===== src/rtl/sha3_padder.sv =====
`timescale 1ns/1ps
// -----------------------------------------------------------------------------
// sha3_padder
//
// Streaming front-end for the sha3 core. The padder collects a byte-granular
// message arriving as IN_BYTES-wide words and packs it into rate-sized blocks.
// It appends the FIPS-202 domain suffix and the pad10*1 padding, then hands
// each finished block to the core with the first message byte in the MSBs.
// The padder holds at most one block, so a stalled core stalls the input.
//
// Ports
//   clk        single clock, rising edge
//   reset_n    synchronous, active-low reset
//   mode       0 SHA3-224, 1 SHA3-256, 2 SHA3-384, 3 SHA3-512,
//              4 SHAKE128, 5 SHAKE256, 6/7 behave as 0
//   in_valid   input word valid
//   in_ready   padder can accept a word
//   in_data    message bytes, first byte in the MSBs
//   in_last    final word of the message
//   in_bytes   valid bytes on the in_last beat (0..IN_BYTES)
//   blk_valid  blk_data holds a complete block
//   blk_ready  core accepts the block
//   blk_data   block bytes, byte i at [8*MAX_RATE_BYTES-1-8i -: 8]
//   blk_last   block is the final (padded) block of the message
// -----------------------------------------------------------------------------
module sha3_padder #(
    parameter int IN_BYTES       = 8,
    parameter int MAX_RATE_BYTES = 168
) (
    input  logic                        clk,
    input  logic                        reset_n,
    input  logic [2:0]                  mode,
    input  logic                        in_valid,
    output logic                        in_ready,
    input  logic [8*IN_BYTES-1:0]       in_data,
    input  logic                        in_last,
    input  logic [$clog2(IN_BYTES):0]   in_bytes,
    output logic                        blk_valid,
    input  logic                        blk_ready,
    output logic [8*MAX_RATE_BYTES-1:0] blk_data,
    output logic                        blk_last
);

    // Pointer wide enough to hold RATE itself (the "block full" value).
    localparam int PW = $clog2(MAX_RATE_BYTES + 1);
    localparam int NW = $clog2(IN_BYTES) + 1;

    typedef enum logic [1:0] {
        FILL   = 2'd0,
        EMIT   = 2'd1,
        PADBLK = 2'd2
    } state_t;

    state_t          state_reg, state_next;
    logic [PW-1:0]   ptr_reg, ptr_next;
    logic            pad_pending_reg, pad_pending_next;
    logic            blk_last_reg, blk_last_next;
    logic [2:0]      mode_reg, mode_next;
    logic            msg_active_reg, msg_active_next;

    logic [2:0]      eff_mode;
    logic [PW-1:0]   rate;
    logic [PW-1:0]   rate_m1;
    logic [7:0]      suffix;
    logic [NW-1:0]   n_beat;
    logic [PW-1:0]   fill_end;
    logic            beat_fire;
    logic            blk_fire;
    logic            close_last;

    // -------------------------------------------------------------------------
    // Handshakes
    // -------------------------------------------------------------------------
    assign in_ready  = reset_n && (state_reg == FILL);
    assign blk_valid = (state_reg == EMIT);
    assign blk_last  = blk_last_reg;
    assign beat_fire = in_valid && in_ready;
    assign blk_fire  = (state_reg == EMIT) && blk_ready;

    // -------------------------------------------------------------------------
    // Mode selection. The first beat of a message uses the live mode input
    // (it is latched on that same beat); every later beat, and the EMIT and
    // PADBLK states, use the latched copy so mid-message changes are ignored.
    // -------------------------------------------------------------------------
    assign eff_mode = msg_active_reg ? mode_reg : mode;

    always_comb begin
        rate   = PW'(144);
        suffix = 8'h06;
        case (eff_mode)
            3'd1: rate = PW'(136);
            3'd2: rate = PW'(104);
            3'd3: rate = PW'(72);
            3'd4: begin
                rate   = PW'(168);
                suffix = 8'h1F;
            end
            3'd5: begin
                rate   = PW'(136);
                suffix = 8'h1F;
            end
            default: begin
                rate   = PW'(144);
                suffix = 8'h06;
            end
        endcase
    end

    assign rate_m1 = rate - PW'(1);

    // Bytes carried by this beat: a full word unless it is the last beat.
    // An out-of-range in_bytes is clamped so the pointer cannot overrun.
    always_comb begin
        n_beat = NW'(IN_BYTES);
        if (in_last) begin
            if (in_bytes > NW'(IN_BYTES)) begin
                n_beat = NW'(IN_BYTES);
            end else begin
                n_beat = in_bytes;
            end
        end
    end

    assign fill_end   = ptr_reg + PW'(n_beat);
    // Last beat leaves room in the block: suffix and 0x80 go in this block.
    assign close_last = beat_fire && in_last && (fill_end < rate);

    // -------------------------------------------------------------------------
    // Control FSM
    // -------------------------------------------------------------------------
    always_ff @(posedge clk) begin
        if (!reset_n) begin
            state_reg       <= FILL;
            ptr_reg         <= '0;
            pad_pending_reg <= 1'b0;
            blk_last_reg    <= 1'b0;
            mode_reg        <= 3'd0;
            msg_active_reg  <= 1'b0;
        end else begin
            state_reg       <= state_next;
            ptr_reg         <= ptr_next;
            pad_pending_reg <= pad_pending_next;
            blk_last_reg    <= blk_last_next;
            mode_reg        <= mode_next;
            msg_active_reg  <= msg_active_next;
        end
    end

    always_comb begin
        state_next       = state_reg;
        ptr_next         = ptr_reg;
        pad_pending_next = pad_pending_reg;
        blk_last_next    = blk_last_reg;
        mode_next        = mode_reg;
        msg_active_next  = msg_active_reg;

        case (state_reg)
            FILL: begin
                if (beat_fire) begin
                    ptr_next = fill_end;
                    if (!msg_active_reg) begin
                        mode_next       = mode;
                        msg_active_next = 1'b1;
                    end
                    if (in_last) begin
                        state_next = EMIT;
                        if (fill_end < rate) begin
                            blk_last_next = 1'b1;
                        end else begin
                            // Message ends exactly on a block boundary: the
                            // padding needs a block of its own.
                            blk_last_next    = 1'b0;
                            pad_pending_next = 1'b1;
                        end
                    end else if (fill_end == rate) begin
                        state_next    = EMIT;
                        blk_last_next = 1'b0;
                    end
                end
            end

            EMIT: begin
                if (blk_ready) begin
                    ptr_next      = '0;
                    blk_last_next = 1'b0;
                    if (blk_last_reg) begin
                        msg_active_next = 1'b0;
                    end
                    if (pad_pending_reg) begin
                        state_next = PADBLK;
                    end else begin
                        state_next = FILL;
                    end
                end
            end

            PADBLK: begin
                blk_last_next    = 1'b1;
                pad_pending_next = 1'b0;
                state_next       = EMIT;
            end

            default: begin
                state_next = FILL;
            end
        endcase
    end

    // -------------------------------------------------------------------------
    // Block buffer, one register per byte.
    // Every rate is a multiple of IN_BYTES and only the last beat can be
    // short, so the pointer is always word-aligned when a beat is written.
    // Byte gi therefore only ever takes input lane gi % IN_BYTES, and only
    // when the pointer sits at the start of its word.
    // The buffer is zeroed after each handshake, so padding can simply OR
    // into bytes that are known to be clear.
    // -------------------------------------------------------------------------
    generate
        for (genvar gi = 0; gi < MAX_RATE_BYTES; gi++) begin : gen_byte
            localparam int            LANE   = gi % IN_BYTES;
            localparam logic [PW-1:0] IDX    = PW'(gi);
            localparam logic [PW-1:0] BASE   = PW'(gi - LANE);
            localparam logic [NW-1:0] LANE_W = NW'(LANE);

            logic [7:0] byte_reg;
            logic [7:0] byte_next;

            always_comb begin
                byte_next = byte_reg;
                if (blk_fire) begin
                    byte_next = 8'h00;
                end else if (state_reg == PADBLK) begin
                    if (IDX == '0) begin
                        byte_next = byte_next | suffix;
                    end
                    if (IDX == rate_m1) begin
                        byte_next = byte_next | 8'h80;
                    end
                end else if (beat_fire) begin
                    if ((ptr_reg == BASE) && (LANE_W < n_beat)) begin
                        byte_next = in_data[8*IN_BYTES-1-8*LANE -: 8];
                    end
                    // Suffix and final pad bit may land on the same byte,
                    // giving SUFFIX|0x80.
                    if (close_last && (fill_end == IDX)) begin
                        byte_next = byte_next | suffix;
                    end
                    if (close_last && (rate_m1 == IDX)) begin
                        byte_next = byte_next | 8'h80;
                    end
                end
            end

            always_ff @(posedge clk) begin
                if (!reset_n) begin
                    byte_reg <= 8'h00;
                end else begin
                    byte_reg <= byte_next;
                end
            end

            assign blk_data[8*MAX_RATE_BYTES-1-8*gi -: 8] = byte_reg;
        end
    endgenerate

endmodule


===== config.mk =====
export PLATFORM = ihp-sg13g2
export DESIGN_NAME = sha3_padder
export DESIGN_NICKNAME = d
export VERILOG_FILES = /design/src/rtl/sha3_padder.sv
export SDC_FILE = /design/constraint.sdc
export NUM_CORES = 2
export LEC_CHECK = 0
export BUFFER_PORTS_ARGS = -buffer_cell sg13g2_buf_2
export CORE_AREA = 22 22 624 627
export DETAILED_ROUTE_END_ITERATION = 10
export DIE_AREA = 0 0 646 649
export SLEW_MARGIN = 5
export SYNTH_ARGS = -nofsm -noshare
export SYNTH_HDL_FRONTEND = slang
export SYNTH_SLANG_ARGS = --single-unit

===== constraint.sdc =====
create_clock -name clk -period 2 [get_ports clk]
set_input_delay 0.4 -clock clk [delete_from_list [all_inputs] [get_ports clk]]
set_output_delay 0.4 -clock clk [all_outputs]
set_load 0.005 [all_outputs]

==> run metrics <==
Min Clock Period, post-route=2.136 ns; share of the synthesized area in the top cell type=~56%; Seq/Total Area, Yosys=between 50% and 60%; Well Taps=0; post-DP HPWL=between 400 and 500 mm; htree depth=5; die area=419,300 µm²; count of cell types in the netlist=38; slowest stage cell on the critical path=dfrbpq_2; final-report max-slew violation count=0; worst hold margin=0.1944 ns; Port Buffers=about 1,400; Area Growth Syn to Fin=42.72%; simple-gate portion of the synthesized area=between 10% and 20%; starting density of the core=approximately a third; final hold viol count=0; critical path, cell by cell=a22oi_1 > o21ai_1 > buf_2 > o21ai_1 > buf_8 > buf_2 > xnor2_1 > nand4_1 > buf_8 > buf_8 > buf_8 > nor2_2 > o21ai_1 > a221oi_1; Worst setup EP type=flop; max FFs per register=1,344; Total Neg Setup Slack=-19.89 ns; failing checks=max-fanout violations, negative setup slack; Pleak=roughly 13,000 nW; crit path buf inv count=6; unrepaired setup endpoints after global routing=true; height of the die=about 650 µm; cell family with most CP delay=compound AO/OA/AOI/OAI gates; reg2reg end=gen_byte[60].byte_reg[0]; Worst-Skew Late Latency=approximately 0.47 ns; Design Power=roughly 0.066 W; main combinational cell family by area after synthesis=compound AO/OA/AOI/OAI gates; Avg Inst Size Synth=roughly 16 µm²; total placed cells including tap cells=10,860; Ant. Diodes=0; Worst EP arrival=2.44 ns; worst reg2reg path startpoint=ptr_reg[1]; initial drt markers=between 6,000 and 7,000; DRC=0; clk root buf=buf_16; worst hold start=in_data[63]; routed len/inst=46.52 µm; layout cell share with drive strength beyond 1=a little over a quarter; hold endpoint=gen_byte[120].byte_reg[7]; most common cell in the netlist=dfrbpq_1; # clock sinks=approximately 1,400; row count=between 150 and 200; Core Util, Final=between 40 and 50%; clock buffer depth=4; io pins=roughly 1,400; Final GP Congestion=0.6284; DR pass1 iterations=7; Die Width=646 µm; Setup Skew=0.02782 ns; Worst VDD drop=between 0.015 and 0.02 V; Finished Layout Cells=11,300; CTS Buf Count=219; MaxCap Viol Count=0; total global-route track usage=around 15%; pins over their fanout limit=1; final antenna-violating net count=0; Crit Path Class=flop to flop; predominant post-synthesis flop cell=dfrbpq_1; crit start category=flop; Avg Vias per Cell=between 6 and 7; xor and xnor fraction of the mapped netlist area=less than 1%; Routed WL=between 500 and 600 mm; routed vias=around 70,000; Synth area leaders=dfrbpq_1 (56%), o21ai_1 (5.8%), a21oi_1 (5.7%); crit share post-route=106.8%; r2r setup slk=-0.14 ns; Worst-Margin Slew=0.4699 ns; most used cell, CP=buf_8; Compound-Gate Fraction of Synth Area=18.29%; Mapped Cells=a little over 7,000; post-route worst setup slack=-0.1356 ns; CTS tree=done; clock slew seen by the registers of the worst setup and hold paths=around 0.03 ns; most frequent cells after synthesis=dfrbpq_1 (1,360), nor2_1 (921), o21ai_1 (766); worst hold path type=primary input to flop; largest net degree at the start of global routing=17; placeable core area=approximately 360,000 µm²; Worst Reg2Reg Path Length in Cells=14; maximum clock rate=about 0.47 GHz; power per cell area=~400 nW/µm²; largest area contributor in the netlist=dfrbpq_1; status=finished with violations; CP required=roughly 2.3 ns; Hold Path Cell Cnt=3; mux share of post-synthesis cell area=0.5793%; crit-path max FO=7; first-pass GRT wire length=681.0 mm; Synth Register Bits=around 1,400; synth warn=1; vias in the first global route=around 67,000; initial antenna violation count=11; post-layout net count=11,370; Mapped Area=roughly 120,000 µm²; gr ovfl total=0; slew margin rel.=between 80% and 90%; Max stage delay on crit path=approximately 0.21 ns; setup violators final=between 400 and 500
worst min-delay path, stage by stage:
cell and delay [ns]:
buf_2 0.11, nand2_1 0.05, a21oi_1 0.05
layout by cell type, fill, tap and decap left out, drive strengths merged, types with 51 or more instances in the layout:
cell,instances
a21oi,743
a221oi,356
a22oi,220
and2,82
buf,3541
dfrbpq,1360
inv,500
nand2,695
nand2b,123
nand3,159
nor2,941
nor2b,51
nor3,206
o21ai,766
tiehi,1360
power breakdown:
part,switching (W),internal [W]
Combinational,0.00218,0.000973
Sequential,0.0000718,0.0370
Clock,0.00905,0.0167
Total,0.0113,0.0547
per-stage QoR:
| step | setup slack, ns | instance area (µm²) |
|---|---|---|
| 6_report | -0.1356 | 169900 |
| 5_1_grt | -0.2394 | 169900 |
| 4_1_cts | -0.02359 | 164500 |
| 3_5_place_dp | -0.8298 | 152900 |
| 3_3_place_gp | -0.7544 | 152900 |
| 2_1_floorplan | 0.006416 | 128900 |
cell families after synthesis:
logic type,Yosys count
AOI/OAI and AO/OA,2126
and+or+nand+nor,2345
xor gates and xnor gates,6
muxes,38
other,1
buffers and inverters,1379
DFF,1360
per-layer routing:
metal | GRT usage, % | share of wire [%] | wire [µm]
Metal5 | 0.4145 | 0.92 | 4813
Metal3 | 27.37 | 49 | 256600
Metal4 | 2.320 | 8.4 | 44280
Metal2 | 31.70 | 42 | 220000
worst max path at each step:
stage                 from                         to  depth (start not counted)
2_1_floorplan      in_last  gen_byte[103].byte_reg[4]                         16
4_1_cts         ptr_reg[1]  gen_byte[139].byte_reg[0]                         14
5_1_grt         ptr_reg[1]   gen_byte[87].byte_reg[0]                         14
3_5_place_dp   in_bytes[2]   gen_byte[87].byte_reg[4]                         14
3_3_place_gp   in_bytes[3]   gen_byte[87].byte_reg[0]                         14
6_report        ptr_reg[1]   gen_byte[60].byte_reg[0]                         14
cell type report:
cell class,count,area [µm²]
Multi-Input combinational cell,4515,43160
Clock buffer,229,10390
Timing Repair Buffer,3335,37090
Sequential cell,1360,66630
Inverter,500,2729
Fill cell,21130,191900
Tie cell,1360,9870
timing repair:
action / in CTS / in global routing
endpoints found under the setup margin: 661 / 1061
endpoints found under the hold margin: 39 / 8
gates resized for setup: 80 / 601
setup buffers: 60 / 151
pin swaps: 45 / 382
hold buffers: 17 / 6
No activity file was read; power rests on OpenSTA's default activity.
